`config.mk`:
```
export PLATFORM = asap7
export DESIGN_NAME = csr_unit
export DESIGN_NICKNAME = d
export VERILOG_FILES = /design/src/rtl/csr_unit.sv
export SDC_FILE = /design/constraint.sdc
export NUM_CORES = 1
export LEC_CHECK = 0
export BUFFER_PORTS_ARGS = -buffer_cell BUFx2_ASAP7_75t_R
export CAP_MARGIN = 20
export CORE_ASPECT_RATIO = 0.75
export CORE_MARGIN = 3
export CORE_UTILIZATION = 45
export CORNER = BC
export DETAILED_ROUTE_END_ITERATION = 10
export PLACE_DENSITY_LB_ADDON = 0.25
export SYNTH_ARGS = -nofsm -noshare
export SYNTH_HDL_FRONTEND = slang
export SYNTH_SLANG_ARGS = --single-unit
```
`constraint.sdc`:
```
# times in ps, capacitances in fF
create_clock -name clk -period 634 [get_ports clk]
set_input_delay 31.7 -clock clk [delete_from_list [all_inputs] [get_ports clk]]
set_output_delay 31.7 -clock clk [all_outputs]
set_load 1 [all_outputs]
```
`src/rtl/csr_unit.sv`:
```
// Machine-mode CSR execute/storage stage: CSR read-modify-write, trap entry,
// mret and the resulting fetch redirect.
// Ports:
//   clk, rst                 clock, synchronous active-high reset
//   req_*                    CSR instruction from issue (valid/ready handshake)
//   rsp_*                    old CSR value / illegal flag (valid/ready handshake)
//   trap_*                   trap entry request with cause, pc and tval
//   mret_valid               return from trap
//   redirect_valid/_pc       one-cycle PC redirect pulse to fetch
module csr_unit #(
  parameter int unsigned XLEN    = 32,
  parameter int unsigned HART_ID = 0
) (
  input  logic            clk,
  input  logic            rst,
  input  logic            req_valid,
  output logic            req_ready,
  input  logic [1:0]      req_op,
  input  logic [11:0]     req_addr,
  input  logic [XLEN-1:0] req_wdata,
  input  logic            req_nowrite,
  output logic            rsp_valid,
  input  logic            rsp_ready,
  output logic [XLEN-1:0] rsp_rdata,
  output logic            rsp_illegal,
  input  logic            trap_valid,
  input  logic [XLEN-1:0] trap_cause,
  input  logic [XLEN-1:0] trap_pc,
  input  logic [XLEN-1:0] trap_tval,
  input  logic            mret_valid,
  output logic            redirect_valid,
  output logic [XLEN-1:0] redirect_pc
);

  localparam int unsigned CYC_W = 2 * XLEN;

  localparam logic [1:0] OP_RW = 2'b01;
  localparam logic [1:0] OP_RS = 2'b10;
  localparam logic [1:0] OP_RC = 2'b11;

  localparam logic [11:0] ADDR_MSTATUS  = 12'h300;
  localparam logic [11:0] ADDR_MTVEC    = 12'h305;
  localparam logic [11:0] ADDR_MSCRATCH = 12'h340;
  localparam logic [11:0] ADDR_MEPC     = 12'h341;
  localparam logic [11:0] ADDR_MCAUSE   = 12'h342;
  localparam logic [11:0] ADDR_MTVAL    = 12'h343;
  localparam logic [11:0] ADDR_MCYCLE   = 12'hB00;
  localparam logic [11:0] ADDR_MCYCLEH  = 12'hB80;
  localparam logic [11:0] ADDR_MHARTID  = 12'hF14;

  localparam logic [XLEN-1:0] ONES         = '1;
  localparam logic [XLEN-1:0] MASK_ALIGN   = ~XLEN'(3);
  localparam logic [XLEN-1:0] MASK_MSTATUS = XLEN'(32'h88);

  // Shared write-merge: RW -> rs1, RS -> csr|rs1, RC -> csr&~rs1.
  function automatic logic [XLEN-1:0] csr_merge(input logic [XLEN-1:0] csr,
                                                input logic [XLEN-1:0] rs1,
                                                input logic [XLEN-1:0] cm1,
                                                input logic [XLEN-1:0] cm2);
    return ((((csr & cm1) | rs1) & cm2) | (csr & ~rs1 & ~cm2));
  endfunction

  logic            mie, mpie;
  logic [XLEN-1:0] mtvec, mscratch, mepc, mcause, mtval, mcycle, mcycleh;

  logic [XLEN-1:0] mstatus_rd, rd_val, wmask, cm1, cm2, wr_val;
  logic [CYC_W-1:0] cycle_next;
  logic            hit, wants_write, illegal, accept, do_write;

  // mstatus view: MPP fixed at machine mode, only MIE/MPIE are stored.
  always_comb begin
    mstatus_rd        = '0;
    mstatus_rd[12:11] = 2'b11;
    mstatus_rd[7]     = mpie;
    mstatus_rd[3]     = mie;
  end

  // Address decode: read value and writable mask.
  always_comb begin
    hit   = 1'b1;
    rd_val = '0;
    wmask = '0;
    case (req_addr)
      ADDR_MSTATUS:  begin rd_val = mstatus_rd; wmask = MASK_MSTATUS; end
      ADDR_MTVEC:    begin rd_val = mtvec;      wmask = MASK_ALIGN;   end
      ADDR_MSCRATCH: begin rd_val = mscratch;   wmask = ONES;         end
      ADDR_MEPC:     begin rd_val = mepc;       wmask = MASK_ALIGN;   end
      ADDR_MCAUSE:   begin rd_val = mcause;     wmask = ONES;         end
      ADDR_MTVAL:    begin rd_val = mtval;      wmask = ONES;         end
      ADDR_MCYCLE:   begin rd_val = mcycle;     wmask = ONES;         end
      ADDR_MCYCLEH:  begin rd_val = mcycleh;    wmask = ONES;         end
      ADDR_MHARTID:  rd_val = XLEN'(HART_ID);
      default:       hit = 1'b0;
    endcase
  end

  // Merge-mask selection per op.
  always_comb begin
    cm1 = '0;
    cm2 = ONES;
    case (req_op)
      OP_RS:   cm1 = ONES;
      OP_RC:   cm2 = '0;
      default: ;
    endcase
  end

  // RW always writes; RS/RC write unless the source register is x0.
  assign wants_write = (req_op == OP_RW) || ((req_op != 2'b00) && !req_nowrite);
  // addr[11:10]==11 is the read-only CSR space (covers mhartid).
  assign illegal     = !hit || (req_op == 2'b00) ||
                       (wants_write && (req_addr[11:10] == 2'b11));
  assign req_ready   = !trap_valid && !mret_valid && (!rsp_valid || rsp_ready);
  assign accept      = req_valid && req_ready;
  assign do_write    = accept && !illegal && wants_write;
  assign wr_val      = (rd_val & ~wmask) | (csr_merge(rd_val, req_wdata, cm1, cm2) & wmask);
  assign cycle_next  = {mcycleh, mcycle} + CYC_W'(1);

  always_ff @(posedge clk) begin
    if (rst) begin
      mie            <= 1'b0;
      mpie           <= 1'b0;
      mtvec          <= '0;
      mscratch       <= '0;
      mepc           <= '0;
      mcause         <= '0;
      mtval          <= '0;
      mcycle         <= '0;
      mcycleh        <= '0;
      rsp_valid      <= 1'b0;
      rsp_rdata      <= '0;
      rsp_illegal    <= 1'b0;
      redirect_valid <= 1'b0;
      redirect_pc    <= '0;
    end else begin
      // A write to either half suppresses this cycle's increment.
      if (do_write && (req_addr == ADDR_MCYCLE)) begin
        mcycle <= wr_val;
      end else if (do_write && (req_addr == ADDR_MCYCLEH)) begin
        mcycleh <= wr_val;
      end else begin
        {mcycleh, mcycle} <= cycle_next;
      end

      if (do_write) begin
        case (req_addr)
          ADDR_MSTATUS:  begin mie <= wr_val[3]; mpie <= wr_val[7]; end
          ADDR_MTVEC:    mtvec    <= wr_val;
          ADDR_MSCRATCH: mscratch <= wr_val;
          ADDR_MEPC:     mepc     <= wr_val;
          ADDR_MCAUSE:   mcause   <= wr_val;
          ADDR_MTVAL:    mtval    <= wr_val;
          default:       ;
        endcase
      end

      // Trap/mret never coincide with an accepted request (req_ready is low).
      redirect_valid <= 1'b0;
      if (trap_valid) begin
        mepc           <= trap_pc & MASK_ALIGN;
        mcause         <= trap_cause;
        mtval          <= trap_tval;
        mpie           <= mie;
        mie            <= 1'b0;
        redirect_valid <= 1'b1;
        redirect_pc    <= mtvec & MASK_ALIGN;
      end else if (mret_valid) begin
        mie            <= mpie;
        mpie           <= 1'b1;
        redirect_valid <= 1'b1;
        redirect_pc    <= mepc;
      end

      if (accept) begin
        rsp_valid   <= 1'b1;
        rsp_illegal <= illegal;
        rsp_rdata   <= illegal ? '0 : rd_val;
      end else if (rsp_ready) begin
        rsp_valid <= 1'b0;
      end
    end
  end

endmodule

```
After elaboration in Yosys (flattened, before gate mapping)

Cells that the tools add are included.

Register bits: 293
Input bits: 149
Logic and storage cells: 117

Add/sub/neg operators: 1
Eq/ne operators: 14
Muxes and demuxes: 31
Bitwise logic cells: 12
Reduce and logical (&&, ||, !) cells: 43

Operator list:

| kind                  | count |
|---|---|
| $mux 32               | 17 |
| $pmux 32 s8           | 1 |
| $and 32x32->32        | 6 |
| $not 32->32           | 3 |
| $or 32x32->32         | 3 |
| $pmux 32 s3           | 1 |
| $eq 12x10->1 const B  | 6 |
| $add 64x1->64 const B | 1 |
| $eq 12x12->1 const B  | 3 |
| $reduce_bool 2->1     | 9 |
| $reduce_and 2->1      | 8 |
| $mux 1                | 12 |
| $logic_and 1x1->1     | 9 |
| $reduce_or 9->1       | 1 |
| $eq 2x2->1 const B    | 3 |
| $logic_not 1->1       | 6 |
| $reduce_bool 3->1     | 2 |
| $reduce_or 5->1       | 1 |
| $logic_or 1x1->1      | 4 |
| $reduce_or 2->1       | 2 |
| $eq 2x1->1 const B    | 1 |
| $logic_not 2->1       | 1 |
| $ne 2x2->1 const B    | 1 |

Logic depth before layout (Yosys ltp)

Gate-level depths: netlist of run 1.

Depth after elaboration: 12
Mapped depth: 12
Mapped depth without buffers: 8

Least setup slack after synthesis of run 1

Ideal clock, no wire load.

Path kind: register -> register
Start: reg mcycle[0]
End: reg mcycleh[29]
Arrival: 284.9 ps
Data required time: 620.0 ps
Slack: 335.1 ps
Cell stages (with the launch flop): 11
Buffers on the path: 2
Clock period less this slack: 298.9 ps
Path through: DFFHQNx1 OR3x1 OR4x1 BUFx3 OR3x1 OR3x1 BUFx2 OR3x1 OR4x1 OA211x2 AOI21x1

Cells in the longest elaborated chain, start to end: 2

Ends and longest elaborated chain:

| item                     | RTL line | text |
|---|---|---|
| start: declaration       | 64       | `logic [XLEN-1:0] mtvec, mscratch, mepc, mcause, mtval, mcycle, mcycleh;` |
| start signal: assignment | 138      | `mcycle <= wr_val;` |
| start signal: assignment | 142      | `{mcycleh, mcycle} <= cycle_next;` |
| $add 64x1->64            | 117      | `assign cycle_next = {mcycleh, mcycle} + CYC_W'(1);` |
| $mux 32                  | 139      | `end else if (do_write && (req_addr == ADDR_MCYCLEH)) begin` |
| end signal: assignment   | 140      | `mcycleh <= wr_val;` |
| end signal: assignment   | 142      |  |
| end: declaration         | 64       |  |

No other way between the ends.
A chain may end at the register's enable or synchronous reset.

Final worst setup path of run 1

Start: in req_addr[3]
End: reg mtval[23]

Cells in the longest elaborated chain, start to end: 11

Ends and longest elaborated chain:

| item                                               | RTL line | text |
|---|---|---|
| start: declaration                                 | 19       | `input logic [11:0] req_addr,` |
| $eq 12x12->1, or another cell as far along         | 83       | `case (req_addr)` |
| $pmux 32 s8 or $reduce_or 9->1 (tied branches)     | --       |  |
| $and 32x32->32 or $mux 1 (tied branches)           | 60, 83   |  |
| $or 32x32->32 or $logic_not 1->1 (tied branches)   | 60, 111  |  |
| $and 32x32->32 or $logic_or 1x1->1 (tied branches) | 60, 111  |  |
| $or 32x32->32 or $logic_or 1x1->1 (tied branches)  | 60, 111  |  |
| $and 32x32->32 or $logic_not 1->1 (tied branches)  | 116, 115 |  |
| $or 32x32->32 or $logic_and 1x1->1 (tied branches) | 116, 115 |  |
| $mux 32 or $logic_and 1x1->1 (tied branches)       | 146, 115 |  |
| $mux 32 or $reduce_bool 2->1 (tied branches)       | --       |  |
| $mux 32 or $reduce_and 2->1 (tied branches)        | --       |  |
| end signal: assignment                             | 152      | `ADDR_MTVAL: mtval <= wr_val;` |
| end signal: assignment                             | 162      | `mtval <= trap_tval;` |
| end: declaration                                   | 64       |  |

Parallel ways exist; a longest one is shown, timed or not. The select of a mux whose other input is x is not followed.

==> results of run 1 <==
[stage by stage]
stage	power, mW	setup WS (ps)	utilization (%)	instance area, um^2	hold slack [ps]
6_report	1.49	220	51.3	279	2.90
4_1_cts	1.48	245	51.3	279	0.0450
5_1_grt	1.51	223	51.3	279	2.37
3_3_place_gp	0.913	182	48.1	261	36.4
2_1_floorplan	0.870	335	-	251	35.3
3_5_place_dp	0.914	181	48.1	261	36.3
[sequential cells by signal (all words and copies together) (netlist names)]
register	cells
mscratch	32
rsp_valid	1
mepc	32
mcycle	32
redirect_valid	1
mtval	32
mcause	32
mie	1
mtvec	32
rsp_illegal	1
mcycleh	32
mpie	1
rsp_rdata	32
redirect_pc	32
[final timing paths]
| kind | from | endpoint | cells past startpoint |
|---|---|---|---|
| worst max-delay path | req_addr[3] | mtval[23] | 10 |
| worst min-delay path | req_wdata[18] | mcycleh[18] | 4 |
| worst max register to register | mcycle[2] | mcycleh[29] | 8 |
| worst min register to register | mtvec[1] | mtvec[1] | 1 |
[worst max-delay path, cell delays in order]
cell and delay [ps]:
BUFx2 15, OR4x1 32, OR3x1 72, OA33x2 63
AND2x4 32, AOI21x1 45, AOI21x1 47, BUFx6f 38
BUFx3 38, AOI211x1 13
[synthesized netlist by cell type, types with 4 or more instances]
| cell | n |
|---|---|
| NOR2x1 | 133 |
| OAI21x1 | 18 |
| BUFx2 | 145 |
| BUFx3 | 18 |
| AND3x1 | 43 |
| OR4x1 | 48 |
| AOI22x1 | 13 |
| OA222x2 | 44 |
| OA22x2 | 6 |
| AND5x1 | 6 |
| AO21x1 | 90 |
| OR5x1 | 13 |
| AOI211x1 | 48 |
| AOI221x1 | 46 |
| OA33x2 | 12 |
| AO22x1 | 34 |
| AO221x1 | 36 |
| NAND2x1 | 168 |
| OAI22x1 | 21 |
| AND2x2 | 70 |
| OR3x1 | 88 |
| NAND3x1 | 9 |
| OA21x2 | 61 |
| AND4x1 | 4 |
| OA211x2 | 144 |
| DFFHQNx1 | 293 |
| AOI21x1 | 70 |
| XNOR2x2 | 4 |
| INVx1 | 145 |
| OR2x2 | 41 |
| AO32x1 | 26 |
[area by class of cell]
cell class	count	share of cell area, %
Multi-Input combinational cell	1311	52.6
Sequential cell	293	30.6
Timing Repair Buffer	373	9.97
Clock buffer	23	2.41
Inverter	145	2.29
Tap cell	186	1.95
Clock inverter	5	0.157
[per-layer routing]
metal	vias up	part of all wire [%]	wire [um]	global-route usage, %
M1	7522	-	-	-
M2	11994	34	2990	25.6
M3	2090	44	3880	20.9
M4	260	17	1510	5.67
M5	8	5.4	474	3.43
M6	0	0.20	18	0.164
M7	-	0	0	0
[power by group through the flow]
stage,Sequential (mW),Clock [mW],Combinational (mW)
after floorplan,0.751,0,0.119
after global placement,0.753,0,0.159
after detailed placement,0.754,0,0.160
after CTS,0.731,0.569,0.180
after global routing,0.730,0.588,0.190
final,0.730,0.575,0.184
[logic make-up after synthesis]
kind of cell / count (synthesis) / synth area share (%)
AO/OA/AOI/OAI: 672 / 34.9
XOR/XNOR: 7 / 0.447
buffers and inverters: 314 / 7.67
flip-flops: 293 / 34.0
AND/OR/NAND/NOR: 632 / 23.0
==> out/results.ini, run 1 <==
[synthesis]
syn_area_um2 = 251
synth_top_area_share_pct = 34.0
synth_warnings = 1
async_reset_ff_share_pct = 0
syn_inst = 1918
syn_nets = 2067
ys.flop_type = DFFHQNx1
synth.avg_cell_area_um2 = 0.131
seq_area_frac_synth_pct = 34.0
synthTopCellsByArea = DFFHQNx1, OA211x2, NAND2x1, NOR2x1, BUFx2
yosys.cell_types.count = 41
yosys_register_bits = 293
synth_top_area_cell = DFFHQNx1

[power]
p_sw_uw = 386
p_per_area_mw_per_mm2 = 5340
switching_share_pct = 25.9
peakVddDrop_mv = 4.29
p_leak_nw = 168
internal-power_mw = 1.10
power_frac_comb_pct = 12.4
clockPowerShare_pct = 38.6
seqPwrFrac_pct = 49.0

[die]
ioPinCount = 217
initial_core_util_pct = 46.2
row_count = 74
dieArea_um2 = 881
die_h_um = 26.5
die_w_um = 33.3
core-area_um2 = 544

[clock_network]
clk_latency_ps = 69
root_buffer = BUFx8
htree_levels = 1
cts.sinks = 293
path_clk_slew_ps = 15
cts_resized = 0
cts-buffers-inserted = 16
ctsHoldBuffers = 142
clk_path_buf_depth = 3
cts_setup_buffers = 0
cts_tree = done

[drt]
vias = 21874
wl_mm = 8.86
route.antenna.remaining_nets = 0
drc = 0
via_per_inst = 9.36
drt-wirelength-per-cell_um = 3.79
drt_iter0_markers = 674
firstDrtPassIters = 4

[timing]
setup_viol = 0
tns_ps = 0
maxSlewHeadroom_pct = 15.1
slew_violations = 0
fin_crit_ps = 414
hold_viol_final = 0
fin_crit_sh_pct = 65.3
fmax_ghz = 2.41
fin_skew_ps = 8.00
rsz0062_at_grt = false
tightest_slew_ps = 272

[cells_and_area]
fill_cells = 2759
drive_gt1_share_pct = 37.1
n_antenna_cell = 0
final_cell_count_no_fill = 2336
multiInputGateArea_um2 = 147
final_common_cell = BUFx2
area.growth.synth_to_final_pct = 10.9
layout_common_cells = BUFx2, DFFHQNx1, NAND2x1
nets = 2289
regArea_um2 = 85.4

[global_routing]
grtUsageTotal_pct = 11.4
grt_pass1_wl_mm = 12.3
overflow = 0
grt_pass1_vias = 18586
grt_max_degree = 82

[status]
status = completed

[setup_path]
worstPathArrival_ps = 464
crit_path_max_fanout = 33
startpoint_type = input port
worstSetupEndpointType = flip-flop
required_ps = 684
rrSetupSlack_ps = 251
critPathKind = in -> reg

[place]
dp_cells = 2166
dp.final_hpwl_mm = 6.44
io_buffers = 214
gp_congestion = 0.625

[run]
drv_cap = 0

[min_path]
min_path_type = in -> reg

(Power assumes the default switching activity.)
==> run 2, diff against run 1 <==
ABC_AREA = 1   (was not set)
clock period = 415 ps   (was 634 ps; I/O delays follow)
==> run 2 against run 1 <==
Compared with the run above:
- worst hold slack gained 0.26 ps
- via count grew 13%
- first-iteration DRC count shrank 38%
- combinational power grew 90%
- critical path type is now reg -> reg
- largest cell class unchanged
- highest routed layer unchanged
==> out/results.ini, run 2 <==
[status]
status = completed  ; unchanged

[cells_and_area]
nets = 3027  ; was 2289
drive_gt1_share_pct = 30.7  ; was 37.1%
area.growth.synth_to_final_pct = 13.8  ; was 10.9%
fill_cells = 3291  ; was 2759
layout_common_cells = BUFx2, AOI21x1, INVx1  ; was BUFx2, DFFHQNx1, NAND2x1
post-route-util_pct = 51.9  ; was 51.3%
final_cell_count_no_fill = 3091  ; was 2336
final_common_cell = BUFx2  ; unchanged
n_antenna_cell = 0  ; unchanged

[timing]
setup_viol = 0  ; unchanged
postLayoutSetupSlackWorst_ps = 69.7  ; was 220 ps
fin_skew_ps = 8.18  ; was 8.00 ps
maxSlewHeadroom_pct = 6.71  ; was 15.1%
tightest_slew_ps = 299  ; was 272 ps
hold_viol_final = 0  ; unchanged
tns_ps = 0  ; unchanged
slew_violations = 0  ; unchanged
fmax_ghz = 2.90
rsz0062_at_grt = false  ; unchanged
fin_crit_ps = 345
fin_crit_sh_pct = 83.2
holdWs_ps = 3.16  ; was 2.90 ps

[global_routing]
grt_pass1_vias = 21556  ; was 18586
grtUsageTotal_pct = 11.5  ; was 11.4%
grt_max_degree = 98  ; was 82
grt_pass1_wl_mm = 14.0  ; was 12.3 mm
overflow = 0  ; unchanged

[setup_path]
crit_path_max_fanout = 29  ; was 33
startpoint_type = flip-flop  ; was input port
r2r_cells = 10  ; was 8
rr_startpoint = rsp_valid  ; was mcycle[2]
required_ps = 473  ; was 684 ps
r2r_end = mtvec[28]  ; was mcycleh[29]
rrSetupSlack_ps = 70  ; was 251 ps
critPathKind = reg -> reg  ; was in -> reg
worstSetupEndpointType = flip-flop  ; unchanged
worstPathArrival_ps = 403  ; was 464 ps

[synthesis]
synth_top_area_share_pct = 29.1  ; was 34.0%
syn_nets = 2632  ; was 2067
async_reset_ff_share_pct = 0  ; unchanged
synth.avg_cell_area_um2 = 0.118  ; was 0.131 um^2
synth_xor_area_share_pct = 1.85  ; was 0.447%
synth_comb_area_leader = compound AO/OA/AOI/OAI gates  ; unchanged
syn_area_um2 = 294  ; was 251 um^2
synth_top_area_cell = DFFHQNx1  ; unchanged
synth_warnings = 1  ; unchanged
yosys_register_bits = 293  ; unchanged
seq_area_frac_synth_pct = 29.1  ; was 34.0%
synthSimpleGateAreaFrac_pct = 23.8  ; was 23.0%
synthTopCellsByArea = DFFHQNx1, AOI21x1, NAND2x1, OAI21x1, NOR2x1  ; was DFFHQNx1, OA211x2, NAND2x1, NOR2x1, BUFx2
syn_inst = 2483  ; was 1918
ys.flop_type = DFFHQNx1  ; unchanged
synth.most_common_cell = AOI21x1  ; was DFFHQNx1
synthTopCellsByCount = AOI21x1, INVx1, DFFHQNx1, NAND2x1, NOR2x1  ; was DFFHQNx1, NAND2x1, BUFx2, INVx1, OA211x2
synthAdderAreaFrac_pct = 0  ; unchanged
yosys.cell_types.count = 36  ; was 41
synth_compound_area_share_pct = 35.8  ; was 34.9%

[die]
dieArea_um2 = 999  ; was 881 um^2
die_w_um = 35.5  ; was 33.3 um
initial_core_util_pct = 45.6  ; was 46.2%
core-area_um2 = 645  ; was 544 um^2
row_count = 81  ; was 74
die_h_um = 28.1  ; was 26.5 um
ioPinCount = 217  ; unchanged

[clock_network]
cts_tree = done  ; unchanged
clk_latency_ps = 71  ; was 69 ps
clk_path_buf_depth = 3  ; unchanged
path_clk_slew_ps = 15  ; about the same
htree_levels = 1  ; unchanged
cts-buffers-inserted = 17  ; was 16
cts.sinks = 293  ; unchanged
cts_setup_buffers = 0  ; unchanged
cts_resized = 0  ; unchanged
root_buffer = BUFx8  ; unchanged

[drt]
via_per_inst = 8.02  ; was 9.36
route.m4.wl_mm = 1.76  ; was 1.51 mm
drt-wirelength-per-cell_um = 3.25  ; was 3.79 um
drc = 0  ; unchanged
firstDrtPassIters = 7  ; was 4
wl_mm = 10.1  ; was 8.86 mm
drt_iter0_markers = 420  ; was 674
wl_m2_mm = 3.71  ; was 2.99 mm
wl_m3_mm = 4.22  ; was 3.88 mm
vias = 24782  ; was 21874
route.antenna.remaining_nets = 0  ; unchanged

[min_path]
min_path_type = in -> reg  ; unchanged
hold_end = mtval[24]  ; was mcycleh[18]
hold_path_depth = 6  ; was 4
min_from = trap_tval[24]  ; was req_wdata[18]

[power]
peakVddDrop_mv = 4.01  ; was 4.29 mV
p_per_area_mw_per_mm2 = 7010  ; was 5340 mW/mm^2
p_leak_nw = 210  ; was 168 nW

[place]
gp_congestion = 0.631  ; was 0.625
post-place-ws_ps = 35.3  ; was 181 ps
dp.final_hpwl_mm = 7.63  ; was 6.44 mm
dp_cells = 2780  ; was 2166
io_buffers = 214  ; unchanged

[run]
drv_cap = 0  ; unchanged

## run 2: changes by cell type in the layout (fill, tap and decap cells not counted), sizes merged, moves of 97 or more
cell	before	now
AOI21	70	316
INV	150	325
BUF	396	564
OAI21	18	172
OA211	144	0
NAND2	169	295
NOR2	133	230
## run 2: worst max path at each step
stage / startpoint / depth (start not counted) / end
after floorplan: mcycle[0] / 11 / mcycleh[18]
after global placement: mret_valid / 12 / mtvec[26]
after detailed placement: mret_valid / 12 / mtvec[14]
after CTS: rsp_valid / 10 / mtvec[28]
after global routing: rsp_valid / 10 / mtvec[24]
final: rsp_valid / 10 / mtvec[28]
## run 2: power by group
part / internal (mW) / total (mW) / switching (mW)
registers: 1.09 / 1.11 / 0.0213
logic: 0.158 / 0.349 / 0.191
clock network: 0.457 / 0.884 / 0.427
## run 2: critical path, stage by stage, from the launching register on
cell      delay, ps
DFFHQNx1         42
NOR2x1           14
OR2x2            20
NOR2x1           10
BUFx3            40
AND2x2           26
OAI21x1          30
NOR2x2           35
INVx1            54
BUFx3            34
AOI21x1          10
## run 2: final cells by class
| class | instances | area, um^2 | share of cell area [%] |
|---|---|---|---|
| multi-input combinational | 1705 | 181 | 54.0 |
| clock buffer | 22 | 6.47 | 1.93 |
| inverter | 319 | 14.1 | 4.22 |
| sequential | 293 | 85.4 | 25.5 |
| tap | 203 | 5.92 | 1.77 |
| clock inverter | 7 | 0.889 | 0.266 |
| timing repair buffer | 542 | 41.1 | 12.3 |
## run 2: routing by layer
layer	global-route usage (%)	up-vias	part of all wire [%]
M2	26.9	13632	37
M3	20.5	1984	42
M6	0	0	0.0099
M7	0	-	0
M5	2.40	4	3.6
M4	6.70	215	18
M1	-	8947	-
## run 2: timing repair
| item | in CTS | in global routing |
|---|---|---|
| hold buffers | 282 | 0 |
| hold endpoints to repair | 121 | 0 |
| endpoints found under the setup margin | 0 | 0 |
## run 2: logic make-up after synthesis
group,count (synthesis)
AOI/OAI and AO/OA,926
and+or+nand+nor,745
buffers and inverters,485
DFF,293
xor gates and xnor gates,34
## run 2: stage by stage
stage,instance area (um^2),power (mW)
finish,335,2.34
global placement,307,1.43
CTS,335,2.33
detailed placement,307,1.43
floorplan,294,1.37
global route,335,2.38
==> run 3, diff against run 2 <==
clock period = 300 ps   (was 415 ps; I/O delays follow)
==> run 3 against run 2 <==
Compared with the run above:
- non-clock buffer count rose by 150
- setup slack got worse by 68 ps
- global-route usage rose by 0.22 points
- worst hold slack got worse by 1.9 ps
- maximum frequency rose by 16%
- power rose by 36%
- largest cell class unchanged
==> out/results.ini, run 3 (same netlist as run 2, synthesis figures left out) <==
[setup_path]
r2r_cells = 10  ; unchanged
critPathKind = reg -> reg  ; unchanged
rr_startpoint = rsp_valid  ; unchanged
worstSetupEndpointType = flip-flop  ; unchanged
startpoint_type = flip-flop  ; unchanged
startpoint = rsp_valid  ; unchanged
crit_path_max_fanout = 41  ; was 29
worstPathArrival_ps = 353  ; was 403 ps
required_ps = 355  ; was 473 ps

[cells_and_area]
fill_cells = 3267  ; was 3291
final_common_cell = BUFx2  ; unchanged
nets = 3177  ; was 3027
layout_common_cells = BUFx2, AOI21x1, INVx1  ; unchanged
drive_gt1_share_pct = 34.2  ; was 30.7%
post-route-util_pct = 54.3  ; was 51.9%
final_cell_count_no_fill = 3241  ; was 3091
n_antenna_cell = 0  ; unchanged
area.growth.synth_to_final_pct = 19.0  ; was 13.8%

[min_path]
hold_path_depth = 7  ; was 6
min_from = trap_tval[6]  ; was trap_tval[24]
min_path_type = in -> reg  ; unchanged

[drt]
wl_mm = 10.3  ; was 10.1 mm
vias = 25542  ; was 24782
route.antenna.remaining_nets = 0  ; unchanged
drt_iter0_markers = 515  ; was 420
wl_m3_mm = 4.30  ; was 4.22 mm
drt-wirelength-per-cell_um = 3.17  ; was 3.25 um
drc = 0  ; unchanged
route.m4.wl_mm = 1.87  ; was 1.76 mm
wl_m2_mm = 3.67  ; was 3.71 mm
via_per_inst = 7.88  ; was 8.02
firstDrtPassIters = 4  ; was 7

[timing]
hold_viol_final = 0  ; unchanged
maxSlewHeadroom_pct = 10.9  ; was 6.71%
fin_crit_sh_pct = 99.3  ; was 83.2%
fmax_ghz = 3.36  ; was 2.90 GHz
slew_violations = 0  ; unchanged
rsz0062_at_grt = false  ; unchanged
fin_skew_ps = 9.06  ; was 8.18 ps
fin_crit_ps = 298  ; was 345 ps
tightest_slew_ps = 285  ; was 299 ps
setup_viol = 0  ; unchanged

[global_routing]
grtUsageTotal_pct = 11.7  ; was 11.5%
overflow = 0  ; unchanged
grt_pass1_wl_mm = 14.3  ; was 14.0 mm
grt_pass1_vias = 22035  ; was 21556
grt_max_degree = 84  ; was 98

[die]
die_w_um = 35.5  ; unchanged
dieArea_um2 = 999  ; unchanged
row_count = 81  ; unchanged
initial_core_util_pct = 45.6  ; unchanged
ioPinCount = 217  ; unchanged
core-area_um2 = 645  ; unchanged
die_h_um = 28.1  ; unchanged

[clock_network]
clk_path_buf_depth = 3  ; unchanged
cts_setup_buffers = 0  ; unchanged
cts_tree = done  ; unchanged
path_clk_slew_ps = 20  ; was 15 ps
clk_latency_ps = 72  ; was 71 ps
htree_levels = 1  ; unchanged
cts-buffers-inserted = 17  ; unchanged
root_buffer = BUFx8  ; unchanged
cts.sinks = 293  ; unchanged

[power]
power.total_mw = 3.20  ; was 2.34 mW
peakVddDrop_mv = 7.09  ; was 4.01 mV
p_per_area_mw_per_mm2 = 9140  ; was 7010 mW/mm^2
p_leak_nw = 234  ; was 210 nW

[place]
dp.final_hpwl_mm = 7.94  ; was 7.63 mm
gp_congestion = 0.655  ; was 0.631
io_buffers = 214  ; unchanged
dp_cells = 2896  ; was 2780

[run]
drv_cap = 0  ; unchanged

[status]
status = completed  ; unchanged

-- run 3: cell types whose count changed in the layout (fill, tap and decap cells not counted) --
cell / change
BUFx12: +1
CKINVDCx8: -1
BUFx4f: +2
INVx3: -1
CKINVDCx6p67: +1
BUFx3: +68
BUFx6f: +47
BUFx2: +35
INVx5: -1
BUFx24: -1
-- run 3: worst max-delay path, stage by stage, from the launching register on --
cell      delay [ps]
DFFHQNx1          42
NOR2x1            13
OR2x2             20
NOR2x1            13
AND3x1            35
OAI21x1           18
BUFx6f            21
OAI21x1           28
BUFx24            30
OAI21x1           15
AOI21x1           12
-- run 3: final cells by class --
type	count	area [um^2]	area share, %
Clock buffer	24	6.14	1.75
Clock inverter	5	0.744	0.213
Inverter	319	14.1	4.03
Multi-Input combinational cell	1705	181	51.7
Sequential cell	293	85.4	24.4
Tap cell	203	5.92	1.69
Timing Repair Buffer	692	56.8	16.2
-- run 3: report_power, final --
part           total (mW)  switching [mW]  internal [mW]
clock network        1.16           0.577          0.582
logic               0.500           0.267          0.233
registers            1.54          0.0308           1.51
-- run 3: per-stage QoR --
stage	TNS (ps)	setup slack [ps]	hold slack, ps	area [um^2]
2_1_floorplan	0	15.3	16.5	294
3_3_place_gp	0	2.29	35.5	320
3_5_place_dp	-2.49	-0.503	35.9	320
4_1_cts	0	20.8	0.0150	350
5_1_grt	0	1.96	0.770	350
6_report	0	2.13	1.21	350
-- run 3: path summary, 6_finish.rpt --
check | end | slack [ps]
worst max-delay path | mepc[26] | 2
worst max register to register | mepc[26] | 2
worst min-delay path | mtval[6] | 1
worst min register to register | mscratch[5] | 36
-- run 3: layer usage --
layer  vias to the layer above  share of wire [%]  GRT usage (%)
M7                           -                  0              0
M1                        9247                  -              -
M2                       13832                 36           27.7
M3                        2195                 42           20.7
M5                          13                4.0           2.72
M6                           2               0.18              0
M4                         253                 18           6.55
-- run 3: what timing repair did --
| action | in CTS | in global routing |
|---|---|---|
| endpoints found under the hold margin | 146 | 0 |
| hold buffers | 316 | 0 |
| resized for setup | 0 | 0 |
